## src/rtl/pwm_meas.sv

```systemverilog
// PWM waveform monitor: measures period and high time in clock cycles and
// flags stuck-high / stuck-low lines when no rising edge arrives in time.
module pwm_meas #(
  parameter int unsigned CNT_W   = 16,
  parameter int unsigned TIMEOUT = 2**CNT_W - 1
) (
  input  logic             i_clk,
  input  logic             i_rst_n,
  input  logic             i_pwm,
  output logic [CNT_W-1:0] o_period,
  output logic [CNT_W-1:0] o_high,
  output logic             o_valid,
  output logic             o_stuck_hi,
  output logic             o_stuck_lo
);

  localparam logic [CNT_W-1:0] TMO = CNT_W'(TIMEOUT);

  typedef enum logic {
    WAIT_FIRST,
    MEASURE
  } state_t;

  state_t           state;
  logic             sync1;
  logic             s_pwm;
  logic             s_pwm_d;
  logic             rise;
  logic             p_sat;
  logic             h_sat;
  logic [CNT_W-1:0] p;
  logic [CNT_W-1:0] h;

  always_comb begin
    rise  = s_pwm & ~s_pwm_d;
    p_sat = (p == TMO);
    h_sat = (h == TMO);
  end

  always_ff @(posedge i_clk or negedge i_rst_n) begin
    if (!i_rst_n) begin
      sync1   <= 1'b0;
      s_pwm   <= 1'b0;
      s_pwm_d <= 1'b0;
    end else begin
      sync1   <= i_pwm;
      s_pwm   <= sync1;
      s_pwm_d <= s_pwm;
    end
  end

  always_ff @(posedge i_clk or negedge i_rst_n) begin
    if (!i_rst_n) begin
      p <= '0;
      h <= '0;
    end else if (rise) begin
      p <= CNT_W'(1);
      h <= CNT_W'(1);
    end else begin
      if (!p_sat)
        p <= p + CNT_W'(1);
      if (s_pwm && !h_sat)
        h <= h + CNT_W'(1);
    end
  end

  // The timeout branch keeps firing while p stays saturated; only the first
  // hit latches a flag, so a later fall cannot flip stuck_hi into stuck_lo.
  always_ff @(posedge i_clk or negedge i_rst_n) begin
    if (!i_rst_n) begin
      state      <= WAIT_FIRST;
      o_period   <= '0;
      o_high     <= '0;
      o_valid    <= 1'b0;
      o_stuck_hi <= 1'b0;
      o_stuck_lo <= 1'b0;
    end else begin
      o_valid <= 1'b0;
      if (rise) begin
        if (state == MEASURE) begin
          o_period <= p;
          o_high   <= h;
          o_valid  <= 1'b1;
        end
        o_stuck_hi <= 1'b0;
        o_stuck_lo <= 1'b0;
        state      <= MEASURE;
      end else if (p_sat) begin
        if (!o_stuck_hi && !o_stuck_lo) begin
          if (s_pwm)
            o_stuck_hi <= 1'b1;
          else
            o_stuck_lo <= 1'b1;
        end
        state <= WAIT_FIRST;
      end
    end
  end

endmodule

```

## config.mk

```make
export PLATFORM = asap7
export DESIGN_NAME = pwm_meas
export DESIGN_NICKNAME = d
export VERILOG_FILES = /design/src/rtl/pwm_meas.sv
export SDC_FILE = /design/constraint.sdc
export NUM_CORES = 1
export LEC_CHECK = 0
export BUFFER_PORTS_ARGS = -buffer_cell BUFx2_ASAP7_75t_R
export CORE_MARGIN = 1
export CORE_UTILIZATION = 59
export CORNER = BC
export DETAILED_ROUTE_END_ITERATION = 10
export PLACE_DENSITY = 0.81
export SYNTH_ARGS = -nofsm -noshare
export SYNTH_HDL_FRONTEND = slang
export SYNTH_SLANG_ARGS = --single-unit
```

## constraint.sdc

```tcl
# times in ps, capacitances in fF
create_clock -name i_clk -period 290 [get_ports i_clk]
set_input_delay 29 -clock i_clk [delete_from_list [all_inputs] [get_ports i_clk]]
set_output_delay 29 -clock i_clk [all_outputs]
set_load 0.5 [all_outputs]
```

# After elaboration in Yosys (flattened, before gate mapping)
# Cells that the tools add are included.
dict set report word_totals {
  ff_bits 71
  rom_bits 0
  output_inout_bits 35
  elab_cells 47
  latch_bits 0
  inputBits 3
  mem_bits_rw 0
  mem_count 0
}
dict set report classes {
  multipliers 0
  div_mod_pow 0
  n_mux 16
  bitwise 2
  n_eq_ne 4
  n_lt_le_gt_ge 0
  n_reduce_logical 12
  n_shift 0
  addsub 2
}
# operator count
set op_table {}
lappend op_table {{$mux 16} 4}
lappend op_table {{$add 16x1->16 const B} 2}
lappend op_table {{$eq 16x16->1 const B} 2}
lappend op_table {{$mux 1} 12}
lappend op_table {{$reduce_bool 2->1} 4}
lappend op_table {{$reduce_and 3->1} 2}
lappend op_table {{$logic_not 1->1} 3}
lappend op_table {{$logic_and 1x1->1} 2}
lappend op_table {{$ne 2x1->1 const B} 1}
lappend op_table {{$ne 2x2->1 const B} 1}
lappend op_table {{$reduce_and 2->1} 1}
lappend op_table {{$and 1x1->1} 1}
lappend op_table {{$not 1->1} 1}

# Longest topological paths before layout
# Gate-level depths: netlist of the first run.
dict set report depth {
  depth_word 5
  ltp_mapped 8
  mapped_depth_nobuf 5
}

# Least setup slack after synthesis of the first run
# No wires, ideal clock.
dict set report synth_path {
  path_type {register to register}
  start {register h[3]}
  end {register h[11]}
  n_path_buf 1
  synth_period_minus_slack_ps 226.9
  arrival_time_ps 212.0
  slack_ps 63.1
  stages_incl_launch_ff 7
  setup_time_ps 14.9
  path_cell_list {DFFASRHQNx1 -> OR5x1 -> BUFx3 -> OR4x2 -> OR3x1 -> OR5x1 -> NAND2x1}
}
dict set report synth_between {
  elab_chain_cells 4
  word_cells_on_any_way 7
}
# element line
set synth_lines {}
lappend synth_lines {{start, declared} 32} ;# logic [CNT_W-1:0] h;
lappend synth_lines {{start signal, assigned} 63} ;# h <= h + CNT_W'(1);
lappend synth_lines {{branches (longest 4 deep; another with $add 16x1->16)} --}
# Several ways; the timed one is not identified. The select of a mux whose other input is x is not followed.
# A chain may end at the register's enable or synchronous reset.

# Final worst setup path of the first run
dict set report layout_path {
  start {register h[1]}
  end {register h[0]}
}
dict set report layout_between {
  elab_chain_cells 4
}
# element line
set layout_lines {}
lappend layout_lines {{$eq 16x16->1} 37} ;# h_sat = (h == TMO);
lappend layout_lines {{$logic_not 1->1} 62} ;# if (s_pwm && !h_sat)
lappend layout_lines {{$logic_and 1x1->1} 62}
lappend layout_lines {{$reduce_bool 2->1 (no line)} --}
# Every way passes these cells.

==> results.json, run 1 <==
{
  "h-tree-depth": 3,
  "holdPathEnd": "sync1",
  "async_flop_share": 1.000,
  "cp.arrival_ps": 281,
  "final_cell_mix": "71 x DFFASRHQNx1, 71 x TIEHIx1, 57 x INVx1",
  "r2r-end": "h[0]",
  "first_iter_violations": 111,
  "root_buffer": "BUFx2",
  "final_area_um2": 57.72,
  "slew_violations": 0,
  "cap_violations": 0,
  "crit_path_end_kind": "flip-flop",
  "syn2layout_area_growth_pct": 18.39,
  "fmax_mhz": 4026,
  "crit_required_ps": 323,
  "period_share": 0.8564,
  "worst_clock_skew_ps": 4.237,
  "use_m2": 0.1945,
  "ys_warn_count": 1,
  "reg2reg_from": "h[1]",
  "track_usage": 0.08600,
  "cts_buffers": 9,
  "synth_cells": 323,
  "grt_first_pass_wirelength_um": 1383,
  "first_pass_iters": 3,
  "rows": 33,
  "rsz0062_at_grt": "false",
  "core-area_um2": 80.35,
  "fp.dieW_um": 11.09,
  "diodes": 0,
  "worst_pin_slew_ps": 160.8,
  "r2r_setup_slack_ps": 42,
  "crit_buf_inv": 1,
  "crit_family": "simple AND/OR/NAND/NOR gates",
  "setup-tns-final_ps": 0,
  "cts_hold_buf": 2,
  "port_buffers": 37,
  "min-delay-start": "i_pwm",
  "grt_pass1_vias": 3058,
  "die_area_um2": 123.0,
  "slowest_stage": "DFFASRHQNx1",
  "drt_wl_total_um": 821,
  "slowest_delay_ps": 59,
  "setup-violations-final": 0,
  "relSlewSlack": 0.4975,
  "critPathLaunchType": "flip-flop",
  "start_util": 0.6068,
  "drc": 0,
  "vias_per_cell": 6.344,
  "drtAntennaViolNets": 0,
  "dp_hpwl_um": 567.6,
  "grt-ovfl-total": 0,
  "power_density_nw_per_um2": 12700,
  "synth_cell_type_count": 26,
  "fp.dieH_um": 11.09,
  "synth-seq-cells": 71,
  "place_congestion": 0.5688,
  "min_period_ps": 248.4,
  "cts.repair.resized": 0,
  "clk_pin_slew_ps": 27,
  "path_cells": "OR5x1 > OR4x1 > OAI21x1 > BUFx3 > OR3x1 > OA21x2",
  "cts_tree": "built",
  "holdCritPathClass": "primary input to flip-flop",
  "synth_area_um2": 48.76,
  "boundaryPins": 38,
  "synth_flop_cell": "DFFASRHQNx1",
  "whs_path_depth": 4,
  "cellLeakagePower_nw": 25.53,
  "hold_ws_ps": 13.96,
  "num-fill-cells": 424,
  "critPathMaxFanout": 10,
  "reg2reg_depth": 6,
  "total_power_w": 0.0007333,
  "vias": 3229,
  "drive_above_1_share": 0.3002,
  "wire_per_inst_um": 1.613,
  "grt_use_m4": 0.02694,
  "clock_path_buffers": 2,
  "avgSynthCellArea_um2": 0.1509,
  "crit_type": "flip-flop to flip-flop",
  "final_nets": 441,
  "ir_drop_mv": 3.678,
  "clkSinkCount": 71,
  "grt_max_degree": 72,
  "clk_latency_ps": 47,
  "grt-busiest-layer": "M2",
  "ys_seq_area_frac": 0.5520,
  "hold_viol_final": 0,
  "dpl_cell_area_um2": 55.94,
  "status": "finished clean",
  "cts_setup_buffers": 0,
  "grt_use_m3": 0.1766
}
-- per-stage QoR --
stage          cells  setup slack (ps)    util
2_1_floorplan    393             63.06       -
4_1_cts          508             43.89  0.7175
6_report         509             41.64  0.7184
5_1_grt          509             34.99  0.7184
3_3_place_gp     490             52.55  0.6962
3_5_place_dp     490             48.66  0.6962
-- sequential cells by signal, indices dropped and copies added, names as in the netlist --
register    count
h              16
o_high         16
o_period       16
o_stuck_hi      1
o_stuck_lo      1
o_valid         1
p              16
s_pwm           1
s_pwm_d         1
state           1
sync1           1
-- report_power, final --
group | switching, W | leakage (nW) | internal, W
Clock | 0.000135 | 1.15 | 0.000104
Sequential | 0.0000270 | 7.87 | 0.000315
Combinational | 0.0000716 | 16.5 | 0.0000805
-- worst min-delay path: stages --
cell and delay (ps):
BUFx2 10, BUFx2 12, BUFx2 12, BUFx2 12
-- cells in the mapped netlist, types with 5 or more instances --
library cell / instances / area [um2]
DFFASRHQNx1: 71 / 26.91
AND3x1: 13 / 1.137
OAI21x1: 12 / 1.400
OR3x1: 13 / 1.137
INVx1: 57 / 2.493
OR5x1: 5 / 0.5832
OR2x2: 15 / 1.312
AO21x1: 7 / 0.6124
OA21x2: 36 / 3.674
NAND2x1: 31 / 2.712
NOR2x1: 5 / 0.4374
AND2x2: 6 / 0.5249
OR4x1: 15 / 1.531
BUFx2: 10 / 0.7290
-- final cells by class --
type,instances,area [um2],share of cell area
multi-input combinational,181,18.20,0.3152
sequential,71,26.91,0.4663
clock inverter,4,0.3208,0.005557
timing repair buffer,47,3.528,0.06113
tap,66,1.925,0.03334
tie,71,3.106,0.05380
clock buffer,12,1.239,0.02147
inverter,57,2.493,0.04319
-- per-layer routing --
layer	wire, um	share of wire
M2	290	0.35
M3	425	0.52
M4	84	0.10
M5	22	0.027
M6	0	0
M7	0	0
-- cells by family after synthesis --
| family | Yosys count | synth area share |
|---|---|---|
| AO/OA/AOI/OAI | 69 | 0.1543 |
| XOR/XNOR | 5 | 0.01645 |
| buffers and inverters | 70 | 0.07386 |
| flip-flops | 71 | 0.5520 |
| other | 1 | 0.0008971 |
| AND/OR/NAND/NOR | 107 | 0.2025 |
-- how the worst max path moves through the flow --
stage                     slack (ps)  start  cells past startpoint    end
after floorplan                   63   h[3]                      6  h[11]
after global placement            53   h[1]                      6   h[0]
after detailed placement          49   h[1]                      6   h[0]
after CTS                         44   h[1]                      6   h[0]
after global routing              35   h[1]                      6   h[0]
final                             42   h[1]                      6   h[0]
Power figures use the tool's default switching activity.
==> inputs of run 2 (changes only) <==
--- a/config.mk
+++ b/config.mk
@@ -6,6 +6,7 @@
 export NUM_CORES = 1
 export LEC_CHECK = 0
 export BUFFER_PORTS_ARGS = -buffer_cell BUFx2_ASAP7_75t_R
+export CORE_ASPECT_RATIO = 0.9
 export CORE_MARGIN = 1
 export CORE_UTILIZATION = 59
 export CORNER = BC
==> results.json, run 2 (synthesis results as in run 1) <==
{
  "first_iter_violations": 89,
  "start_util": 0.6129,
  "period_share": 0.9587,
  "setup-violations-final": 0,
  "fp.dieH_um": 10.62,
  "relSlewSlack": 0.5801,
  "first_pass_iters": 4,
  "cts_tree": "built",
  "dp_slack_ps": 21.52,
  "dp.cells": 485,
  "die_area_um2": 123.0,
  "status": "finished clean",
  "grt_pass1_vias": 2871,
  "cts_setup_buffers": 0,
  "fmax_mhz": 3597,
  "clk_latency_ps": 46,
  "grt_use_m4": 0.02722,
  "boundaryPins": 38,
  "min_period_ps": 278.0,
  "critPathLaunchType": "flip-flop",
  "track_usage": 0.08560,
  "drc": 0,
  "drtAntennaViolNets": 0,
  "rsz0062_at_grt": "false",
  "cp.arrival_ps": 311,
  "grt-ovfl-total": 0,
  "cts_hold_buf": 2,
  "multi_input_area_um2": 18.20,
  "clock_path_buffers": 2,
  "use_m2": 0.2063,
  "path_cells": "OR5x1 > OR4x1 > OAI21x1 > OR3x4 > AND3x1",
  "slowest_stage": "DFFASRHQNx1",
  "final_cell_mix": "71 x DFFASRHQNx1, 71 x TIEHIx1, 57 x INVx1",
  "power_density_nw_per_um2": 12610,
  "num-fill-cells": 416,
  "rows": 31,
  "final_nets": 439,
  "slowest_delay_ps": 60,
  "setup-tns-final_ps": 0,
  "layoutNonFillerInstCount": 503,
  "critPathMaxFanout": 15,
  "fin_ws_ps": 11.96,
  "worst_clock_skew_ps": 4.239,
  "port_buffers": 37,
  "seq_area_um2": 26.91,
  "dp_hpwl_um": 577.6,
  "slew_violations": 0,
  "syn2layout_area_growth_pct": 17.79,
  "clkSinkCount": 71,
  "core-area_um2": 79.55,
  "wire_per_inst_um": 1.656,
  "h-tree-depth": 3,
  "drt_wl_total_um": 833,
  "crit_family": "simple AND/OR/NAND/NOR gates",
  "drive_above_1_share": 0.2971,
  "cts_buffers": 9,
  "crit_required_ps": 323,
  "vias": 3224,
  "grt_first_pass_wirelength_um": 1351,
  "hold_viol_final": 0,
  "holdCritPathClass": "primary input to asynchronous set/reset pin",
  "cellLeakagePower_nw": 25.41,
  "total_power_w": 0.0007242,
  "postLayoutCoreUtil": 0.7220,
  "grt-busiest-layer": "M2",
  "place_congestion": 0.5836,
  "crit_buf_inv": 0,
  "ir_drop_mv": 4.321,
  "clk_pin_slew_ps": 27,
  "root_buffer": "BUFx2",
  "fp.dieW_um": 11.58,
  "diodes": 0,
  "crit_type": "flip-flop to flip-flop",
  "worst_pin_slew_ps": 134.4,
  "vias_per_cell": 6.410,
  "grt_max_degree": 41,
  "cap_violations": 0,
  "grt_use_m3": 0.1616,
  "cts.repair.resized": 0,
  "crit_path_end_kind": "flip-flop"
}
[run 2: cell count changes in the layout (fill, tap and decap cells not counted)]
cell / change
BUFx12: +1
BUFx2: +2
BUFx3: -2
BUFx6f: +1
BUFx8: -2
INVx3: -1
INVx5: -1
[run 2: worst paths after layout]
check | cells past startpoint | slack [ps] | end | from
worst max-delay path | 5 | 12 | h[8] | h[0]
worst min-delay path | 1 | 2 | o_high[11] | i_rst_n
worst max register to register | 5 | 12 | h[8] | h[0]
worst min register to register | 1 | 31 | s_pwm | sync1
max in group asynchronous | 2 | 221 | s_pwm_d | i_rst_n
min in group i_clk | 3 | 3 | sync1 | i_pwm
[run 2: stage by stage]
stage / hold slack, ps / cell area, um2
after floorplan: 12.10 / 51.82
after global placement: 30.10 / 55.80
after detailed placement: 30.15 / 55.80
after CTS: 1.845 / 57.43
after global routing: 0.06597 / 57.43
final: 1.559 / 57.43
[run 2: routing by layer]
metal  part of all wire  wire length [um]  up-vias
M1                    -                 -     1215
M2                 0.38               315     1749
M3                 0.48               396      233
M4                 0.12               101       27
M5                0.024                20        0
M6                    0                 0        0
M7                    0                 0        -
[run 2: report_power, final]
| group | leakage [nW] | switching, W | internal, W |
|---|---|---|---|
| Sequential | 7.87 | 0.0000277 | 0.000315 |
| Combinational | 16.5 | 0.0000711 | 0.0000804 |
| Clock | 1.08 | 0.000125 | 0.000104 |
[run 2: cell type report]
type	count	share of cell area
clock buffers	14	0.02336
clock inverters	2	0.002539
inverters	57	0.04341
multi-input cells	181	0.3168
flip-flops and latches	71	0.4686
well taps	62	0.03148
tie cells	71	0.05407
repair buffers	45	0.05966
